`config.mk`:
```
export PLATFORM = asap7
export DESIGN_NAME = ft_restore
export DESIGN_NICKNAME = d
export VERILOG_FILES = /design/src/rtl/ft_restore.sv
export SDC_FILE = /design/constraint.sdc
export NUM_CORES = 1
export LEC_CHECK = 0
export BUFFER_PORTS_ARGS = -buffer_cell BUFx4_ASAP7_75t_R
export CAP_MARGIN = 10
export CORE_AREA = 1.2 1.2 11.8 12
export CORNER = TC
export CTS_CLUSTER_SIZE = 25
export DETAILED_ROUTE_END_ITERATION = 8
export DIE_AREA = 0 0 13 13.2
export PLACE_DENSITY = 0.8
export SETUP_SLACK_MARGIN = 50.0
export SYNTH_ARGS = -nofsm -noshare
export SYNTH_HDL_FRONTEND = slang
export SYNTH_SLANG_ARGS = --single-unit
```
`constraint.sdc`:
```
# times in ps, capacitances in fF
create_clock -name clk_i -period 500 [get_ports clk_i]
set_input_delay 50 -clock clk_i [delete_from_list [all_inputs] [get_ports clk_i]]
set_output_delay 50 -clock clk_i [all_outputs]
set_load 0.5 [all_outputs]
```
`src/rtl/ft_restore.sv`:
```
// ft_restore: checkpoint restore engine for the fault-tolerant core wrapper.
//
// On a start pulse it reads the saved register file words 1..NUM_REGS-1 and
// then the saved PC from checkpoint memory. Only one read is outstanding at a
// time. Each register word is replayed into the core register file write
// port, and the PC is presented for loading at the end.
//
// Handshake: data_req_o is held high with a stable data_addr_o until a cycle
// in which data_gnt_i is also high (the grant may come in the request cycle).
// Read data arrives later as a single data_rvalid_i cycle, with data_err_i
// qualified by it. The engine only accepts rvalid while it waits for the
// granted read's data.
//
// Ports:
//   clk_i, rst_ni            clock, asynchronous active-low reset
//   start_i                  restore request, sampled only when idle
//   busy_o, done_o, error_o  status (done is a one-cycle pulse, error sticky)
//   rf_we_o/rf_addr_o/rf_data_o  register file write port
//   pc_load_o/pc_o           restored PC and its load strobe
//   data_*                   checkpoint memory read port (initiator side)
//   state_o                  current FSM state, for observation
module ft_restore #(
  parameter int NUM_REGS = 32,
  parameter int PC_WORD  = 32
) (
  input  logic        clk_i,
  input  logic        rst_ni,
  input  logic        start_i,
  output logic        busy_o,
  output logic        done_o,
  output logic        error_o,
  output logic        rf_we_o,
  output logic [4:0]  rf_addr_o,
  output logic [31:0] rf_data_o,
  output logic        pc_load_o,
  output logic [31:0] pc_o,
  output logic        data_req_o,
  input  logic        data_gnt_i,
  input  logic        data_rvalid_i,
  output logic [31:0] data_addr_o,
  input  logic [31:0] data_rdata_i,
  input  logic        data_err_i,
  output logic [1:0]  state_o
);

  typedef enum logic [1:0] {
    S_IDLE   = 2'd0,
    S_REQ    = 2'd1,
    S_WAIT   = 2'd2,
    S_FINISH = 2'd3
  } state_t;

  localparam logic [5:0] IDX_PC   = 6'(PC_WORD);
  localparam logic [5:0] IDX_LAST = 6'(NUM_REGS - 1);

  state_t     state;
  state_t     state_next;
  logic [5:0] idx;
  logic       accept;
  logic       word_ok;
  logic       word_err;

  always_ff @(posedge clk_i or negedge rst_ni) begin
    if (!rst_ni) state <= S_IDLE;
    else         state <= state_next;
  end

  always_comb begin
    state_next = state;
    accept     = 1'b0;
    word_ok    = 1'b0;
    word_err   = 1'b0;
    case (state)
      S_IDLE: begin
        if (start_i) begin
          accept     = 1'b1;
          state_next = S_REQ;
        end
      end
      S_REQ: begin
        if (data_gnt_i) state_next = S_WAIT;
      end
      S_WAIT: begin
        if (data_rvalid_i) begin
          if (data_err_i) begin
            word_err   = 1'b1;
            state_next = S_FINISH;
          end else begin
            word_ok    = 1'b1;
            state_next = (idx < IDX_PC) ? S_REQ : S_FINISH;
          end
        end
      end
      S_FINISH: state_next = S_IDLE;
      default:  state_next = S_IDLE;
    endcase
  end

  // Status and request are decoded straight from the state so that an
  // asynchronous reset drops data_req_o immediately.
  assign busy_o      = (state == S_REQ) || (state == S_WAIT);
  assign done_o      = (state == S_FINISH);
  assign data_req_o  = (state == S_REQ);
  assign data_addr_o = {24'd0, idx, 2'b00};
  assign state_o     = state;

  always_ff @(posedge clk_i or negedge rst_ni) begin
    if (!rst_ni) begin
      idx       <= 6'd0;
      error_o   <= 1'b0;
      rf_we_o   <= 1'b0;
      rf_addr_o <= 5'd0;
      rf_data_o <= 32'd0;
      pc_load_o <= 1'b0;
      pc_o      <= 32'd0;
    end else begin
      rf_we_o   <= 1'b0;
      pc_load_o <= 1'b0;
      if (accept) begin
        idx     <= 6'd1;
        error_o <= 1'b0;
      end
      if (word_err) error_o <= 1'b1;
      if (word_ok) begin
        if (idx < IDX_PC) begin
          rf_we_o   <= 1'b1;
          rf_addr_o <= idx[4:0];
          rf_data_o <= data_rdata_i;
          // After the last architectural register jump straight to the PC word.
          idx       <= (idx == IDX_LAST) ? IDX_PC : idx + 6'd1;
        end else begin
          pc_o      <= data_rdata_i;
          pc_load_o <= 1'b1;
        end
      end
    end
  end

endmodule

```
After elaboration in Yosys (flattened, before gate mapping)
Index checks and enable logic that the tools add are counted.
Word-level totals
  bits of input ports: 38
  memories: 0
  RAM bits: 0
  word-level logic and storage cells: 48
  register bits: 80
  memory bits (read-only): 0
  bits in latches: 0
  output and inout port bits: 109
Cells by class
  add/subtract/negate cells: 1
  div/mod/pow operators: 0
  multipliers: 0
  shift-type cells: 0
  reduce and logical (&&, ||, !) cells: 6
  $lt $le $gt $ge: 1
  multiplexer cells: 24
  bitwise operators: 1
  equality and inequality tests: 7
Operators with widths (number)
  $mux W6: 4
  $mux W1: 14
  $mux W2: 5
  $pmux W2 S4: 1
  $add A6 B1 Y6 const B: 1
  $eq A6 B5 Y1 const B: 1
  $lt A6 B6 Y1 const B: 1
  $eq A2 B2 Y1 const B: 2
  $ne A2 B2 Y1 const B: 2
  $reduce_and A2 Y1: 2
  $reduce_and A3 Y1: 1
  $eq A2 B1 Y1 const B: 1
  $logic_not A2 Y1: 1
  $ne A2 B1 Y1 const B: 1
  $reduce_bool A2 Y1: 1
  $logic_or A1 B1 Y1: 1
  $not A1 Y1: 1

Depth between registers and ports, before layout
Gate-level depths: netlist (run 1).
  depth in word-level cells: 5
  depth in mapped cells: 8
  depth with buffers taken out: 5

Worst setup path before layout (run 1)
No wires, ideal clock.
  kind: register to register
  start point: reg state[1] (netlist: state_o[1])
  end point: reg rf_data_o[10]
  required time: 481.2 ps
  setup slack: 254.2 ps
  arrival: 227.0 ps
  cell stages (with the launch flop): 9
  buffers on the path: 3
  cells stage by stage: DFFASRHQNx1 -> BUFx6f -> OR2x2 -> OR3x1 -> BUFx6f -> INVx8 -> BUFx6f -> AND2x2 -> AO21x2
On the way
  cells in the longest elaborated chain, start to end: 3
RTL lines
  from (decl): line 56  | state_t state;
  from (signal assigned): line 65  | else state <= state_next;
  $eq A2 B2 Y1: line 73  | case (state)
  $mux W1: line 73
  $reduce_and A2 Y1 (no line)
  to (signal assigned): line 128  | rf_data_o <= data_rdata_i;
  to (decl): line 34  | output logic [31:0] rf_data_o,
No other way between the ends.
A chain may end at the register's enable or synchronous reset.

Worst setup path after layout (run 1)
  start point: reg state[1] (netlist: state_o[1])
  end point: reg idx[1]
On the way
  cells in the longest elaborated chain, start to end: 5
RTL lines
  $logic_not A2 Y1: line 73
  $mux W1: line 73
  $mux W6: line 119  | if (accept) begin
  $mux W6: line 125  | if (idx < IDX_PC) begin
  $mux W6 (*): line 124  | if (word_ok) begin
  to (signal assigned): line 130  | idx <= (idx == IDX_LAST) ? IDX_PC : idx + 6'd1;
  to (decl): line 58  | logic [5:0] idx;
Every way passes the cells marked *; elsewhere a longest branch is shown, timed or not.

==> impl_metrics.tcl, run 1 <==
set metrics [dict create \
    grt_pass1_vias 3688 \
    die-height_um 13.2 \
    place.gp.congestion 0.563 \
    mostFrequentLayoutCell "BUFx4" \
    dieArea_um2 172 \
    clock_skew_ps 6.76 \
    cts_root_buf "BUFx2" \
    synth_area_um2 54.2 \
    grt_pass1_wl_um 1790 \
    fin_crit_ps 358 \
    synthCells 378 \
    vdd_ir_drop_max_uv 4630 \
    synth.top_cells.by_area "DFFASRHQNx1, AND2x2, INVx1" \
    tritoncts "built" \
    rows 39 \
    pin_count 147 \
    ys_ff_latch 80 \
    crit_fanout 45 \
    hold_class "in2async" \
    ant_nets 0 \
    synth.distinct_cells 29 \
    worstSkewPairLatency_ps 68 \
    drt_iter0_markers 109 \
    instances_no_fill 683 \
    wirelength_um 1150 \
    gr-total-overflow 0 \
    vias 3845 \
    crit_arrival_ps 410 \
    finalSetupViolCount 0 \
    grt_start_max_net_pins 81 \
    max_freq_mhz 2790 \
    final_cell_mix "BUFx4, INVx1, DFFASRHQNx1, TIEHIx1, AND2x2" \
    tightest_slew_ps 219 \
    clock_sink_count 80 \
    final_nets 638 \
    avgViaCountPerCell 5.63 \
    dr.pass1.iters 3 \
    hpwl_um 851 \
    slew_headroom_pct 31.7 \
    synth.largest_area_cell "DFFASRHQNx1" \
    end_kind "flip-flop" \
    initial_core_util_pct 48.9 \
    postCtsHoldBufs 0 \
    postCtsSetupBuffers 0 \
    power_per_cell_area_nw_per_um2 9420 \
    crit_required_ps 552 \
    fin_tns_setup_ps 0 \
    wl_per_cell_um 1.69 \
    avgSynthCellArea_um2 0.143 \
    die_x_um 13 \
    worst_setup_path_start_kind "flip-flop" \
    h-tree-depth 3 \
    io_buffers 120 \
    drive_above_1_share_pct 46.0 \
    crit_type "reg2reg" \
    maxCapViolations 0 \
    clockBufferDepth 2 \
    status "finished, final reports clean" \
    grt_usage_pct 8.10 \
    synth_top_area_share_pct 56.0 \
    area_growth_syn_to_layout_pct 34.7 \
    dpl.cell_count 640 \
    maxSlewViolCount 0 \
    fin_crit_sh_pct 71.6 \
    clk_pin_slew_ps 38 \
    core_area_um2 111 \
    yosysWarnings 1 \
    diodes 0 \
    leakage_nw 58.3 \
    ys_seq_area_share_pct 56.0 \
    cts_inserted_buffers 9 \
    rsz0062_at_grt "false" \
    drcViolationCount 0 \
    finalHoldViolCount 0 \
    post_cts_resized 0 \
]
state kept, by name, indices dropped and copies added (netlist names):
signal	count
rf_addr_o	5
pc_load_o	1
rf_data_o	32
error_o	1
state_o	2
idx	6
rf_we_o	1
pc_o	32
metal layers:
metal | global-route usage, % | wire length [um]
M4 | 4.34 | 154
M7 | 0 | 0
M3 | 15.2 | 533
M6 | 0 | 0
M2 | 17.2 | 401
M5 | 3.51 | 61
final cells by class:
type / instances / area, um2
Clock buffer: 13 / 1.44
Fill cell: 597 / 37.9
Tie cell: 106 / 4.64
Clock inverter: 3 / 0.233
Sequential cell: 80 / 30.3
Inverter: 84 / 3.81
Multi-Input combinational cell: 170 / 15.9
Timing Repair Buffer: 149 / 14.4
Tap cell: 78 / 2.27
power by group:
group	internal [mW]	switching, mW
Clock	0.0523	0.0653
Sequential	0.245	0.0257
Combinational	0.194	0.105
critical path: stages (launching register included):
cell and delay [ps]:
DFFASRHQNx1 91, OR2x2 38, OR3x1 84, INVx8 51
AO21x1 32, AND3x1 24
final timing paths:
check | end | slack, ps | from | depth (start not counted)
max | idx[1] | 142 | state_o[1] | 5
min in group clk_i | pc_o[11] | 8 | data_rdata_i[11] | 2
max in group asynchronous | rf_data_o[11] | 430 | rst_ni | 1
max reg2reg | idx[1] | 142 | state_o[1] | 5
min | rf_data_o[27] | 8 | rst_ni | 1
min reg2reg | idx[5] | 60 | idx[5] | 1
metrics by stage:
step	power [mW]	hold slack [ps]	util, %	area [um2]	worst slack (ps)
3_5_place_dp	0.574	61.8	62.6	69.4	156
6_report	0.687	7.64	65.8	73.0	142
3_3_place_gp	0.571	60.4	62.6	69.4	164
5_1_grt	0.714	0.401	65.8	73.0	131
4_1_cts	0.689	2.21	64.1	71.0	151
2_1_floorplan	0.436	28.8	-	58.7	254
Yosys cell counts:
master and n:
AND3x2 1, BUFx12f 1, BUFx2 29, XOR2x2 1, BUFx3 1, TIEHIx1 1
OR5x1 1, BUFx6f 11, AOI21x1 3, OA21x2 9, DFFASRHQNx1 80, AND2x2 63
OA211x2 2, OR2x2 5, NAND2x2 1, AO21x2 27, INVx1 82, AND3x1 3
NOR2x1 1, XNOR2x2 1, OAI21x1 2, AO21x1 37, OR4x1 2, OR3x1 2
OR3x2 1, TIELOx1 1, INVx8 1, INVx3 1, NAND2x1 8
cells by family (layout without fill, tap and decap cells):
group	after synthesis	after routing	synth area share [%]
buffers and inverters	126	249	14.5
XOR/XNOR	2	2	0.592
other	2	106	0.161
AND/OR/NAND/NOR	88	88	14.5
flip-flops	80	80	56.0
AO/OA/AOI/OAI	80	80	14.3
Power figures use the tool's default switching activity.
==> run 2: changes to the inputs <==
Settings changed: CORE_AREA 1.2 1.2 11.8 12 to 1.2 1.2 12.2 12.4, DIE_AREA 0 0 13 13.2 to 0 0 13.4 13.6, PLACE_DENSITY 0.8 to 0.78.
Clock period 500 ps to 310 ps, I/O delays scaled along.
==> run 2 against run 1 <==
Compared with the run above: the flow now finishes with violations (negative hold slack); hold slack worse by 13 ps; first-iteration DRC count down 29%; core utilization down 3.2 points; sequential power up 59%; combinational power up 69%; global-route usage down 0.11 points; die area up 6.2%; register-to-register slack worse by 78 ps; via count about the same; largest power group unchanged.
==> impl_metrics.tcl, run 2 (synthesis gave the netlist of run 1 again) <==
set metrics [dict create \
    cts_inserted_buffers 9 \
    finalSetupViolCount 0 \
    pwr-share-clk_pct 15.8 \
    clk_pin_slew_ps 23 \
    reg_top3 "pc_o (32), rf_data_o (32), idx (6)" \
    crit_fanout 4 \
    diodes 0 \
    clockBufferDepth 2 \
    maxSlewViolCount 0 \
    drcViolationCount 0 \
    status "finished, violations left" \
    vias 3844 \
    hpwl_um 853 \
    setup_ws_ps 58.8 \
    violations "negative hold slack" \
    pin_count 147 \
    dieArea_um2 182 \
    dr.pass1.iters 4 \
    final_nets 649 \
    vdd_ir_drop_max_uv 7320 \
    drt_iter0_markers 77 \
    combPwrFrac_pct 45.4 \
    cts_root_buf "BUFx4" \
    holdWs_ps -5.71 \
    tritoncts "built" \
    die_x_um 13.4 \
    ant_nets 0 \
    fin_tns_setup_ps 0 \
    drive_above_1_share_pct 47.2 \
    power_per_cell_area_nw_per_um2 15100 \
    fin_crit_sh_pct 81.0 \
    worst_setup_path_start_kind "flip-flop" \
    end_kind "output port" \
    max_freq_mhz 3980 \
    wl_per_cell_um 1.68 \
    grt_pass1_wl_um 1880 \
    core_area_um2 118 \
    maxCapViolations 0 \
    crit_arrival_ps 220 \
    rsz0062_at_grt "false" \
    clock_skew_ps 4.48 \
    swShare_pct 27.9 \
    die-height_um 13.6 \
    internal_power_mw 0.801 \
    mostFrequentLayoutCell "BUFx4" \
    slew_headroom_pct 32.6 \
    power_frac_seq_pct 38.8 \
    final_cell_mix "BUFx4, INVx1, DFFASRHQNx1, TIEHIx1, AND2x2" \
    area_growth_syn_to_layout_pct 36.2 \
    worstSkewPairLatency_ps 62 \
    tightest_slew_ps 216 \
    avgViaCountPerCell 5.53 \
    h-tree-depth 3 \
    fin_crit_ps 251 \
    p_switching_mw 0.310 \
    wirelength_um 1170 \
    leakage_nw 59.2 \
    finalHoldViolCount 3 \
    grt_pass1_vias 3711 \
    dp_slack_ps 54.8 \
    place.gp.congestion 0.552 \
    crit_type "reg2out" \
    hold_class "in2async" \
    grt_usage_pct 7.99 \
    grt_start_max_net_pins 81 \
    gr-total-overflow 0 \
    rows 40 \
    crit_required_ps 279 \
    io_buffers 120 \
    clock_sink_count 80 \
    initial_core_util_pct 46.0 \
]
[run 2: cell types whose count changed in the layout (fill, tap and decap cells not counted), moves of 2 or more]
cell    previous run  this run
BUFx10             3         1
BUFx4            120       128
INVx3              3         1
BUFx3              2         8
[run 2: repair_timing]
item	CTS	global route
setup endpoints to repair	1	36
cloned	0	0
setup buffers	1	1
hold endpoints to repair	32	0
hold buffers	32	0
pin swaps	0	1
resized for setup	0	3
[run 2: worst max-delay path: stages (launching register included)]
cell and delay (ps):
DFFASRHQNx1 73, BUFx3 31, INVx2 9, AND2x2 21
BUFx4 23
[run 2: cell type report]
| class | instances | area [um2] |
|---|---|---|
| Clock buffer | 15 | 1.49 |
| Tap cell | 80 | 2.33 |
| Tie cell | 106 | 4.64 |
| Sequential cell | 80 | 30.3 |
| Multi-Input combinational cell | 170 | 15.9 |
| Fill cell | 602 | 44.0 |
| Inverter | 84 | 3.82 |
| Timing Repair Buffer | 160 | 15.3 |
[run 2: path summary, 6_finish.rpt]
kind	to	slack, ps	cells past startpoint	start
setup / recovery	data_req_o	59	4	state_o[0]
hold / removal	pc_o[8]	-6	1	rst_ni
setup reg to reg	rf_data_o[21]	64	5	idx[5]
hold reg to reg	idx[5]	61	1	idx[5]
max in group asynchronous	pc_o[21]	257	1	rst_ni
min in group clk_i	state_o[0]	5	3	data_rvalid_i
[run 2: stage by stage]
stage / total power [mW] / utilization, % / std cells / area (um2)
final: 1.11 / 62.6 / 695 / 73.8
after detailed placement: 0.932 / 59.2 / 646 / 69.8
after floorplan: 0.704 / - / 482 / 58.7
after global routing: 1.16 / 62.6 / 695 / 73.8
after CTS: 1.12 / 62.5 / 694 / 73.7
after global placement: 0.927 / 59.2 / 646 / 69.8
[run 2: per-layer routing]
metal	part of all wire (%)	vias up	wire length (um)	global-route usage, %
M1	-	1464	-	-
M5	5.2	0	61	2.66
M7	0	-	0	0
M2	38	2008	445	18.9
M6	0	0	0	0
M3	43	299	506	14.3
M4	13	73	151	3.70
[run 2: power groups by stage]
stage	Sequential, mW	Clock (mW)	Combinational [mW]
global route	0.436	0.187	0.533
detailed placement	0.440	0	0.492
finish	0.432	0.176	0.504
CTS	0.432	0.178	0.505
floorplan	0.434	0	0.270
global placement	0.438	0	0.489
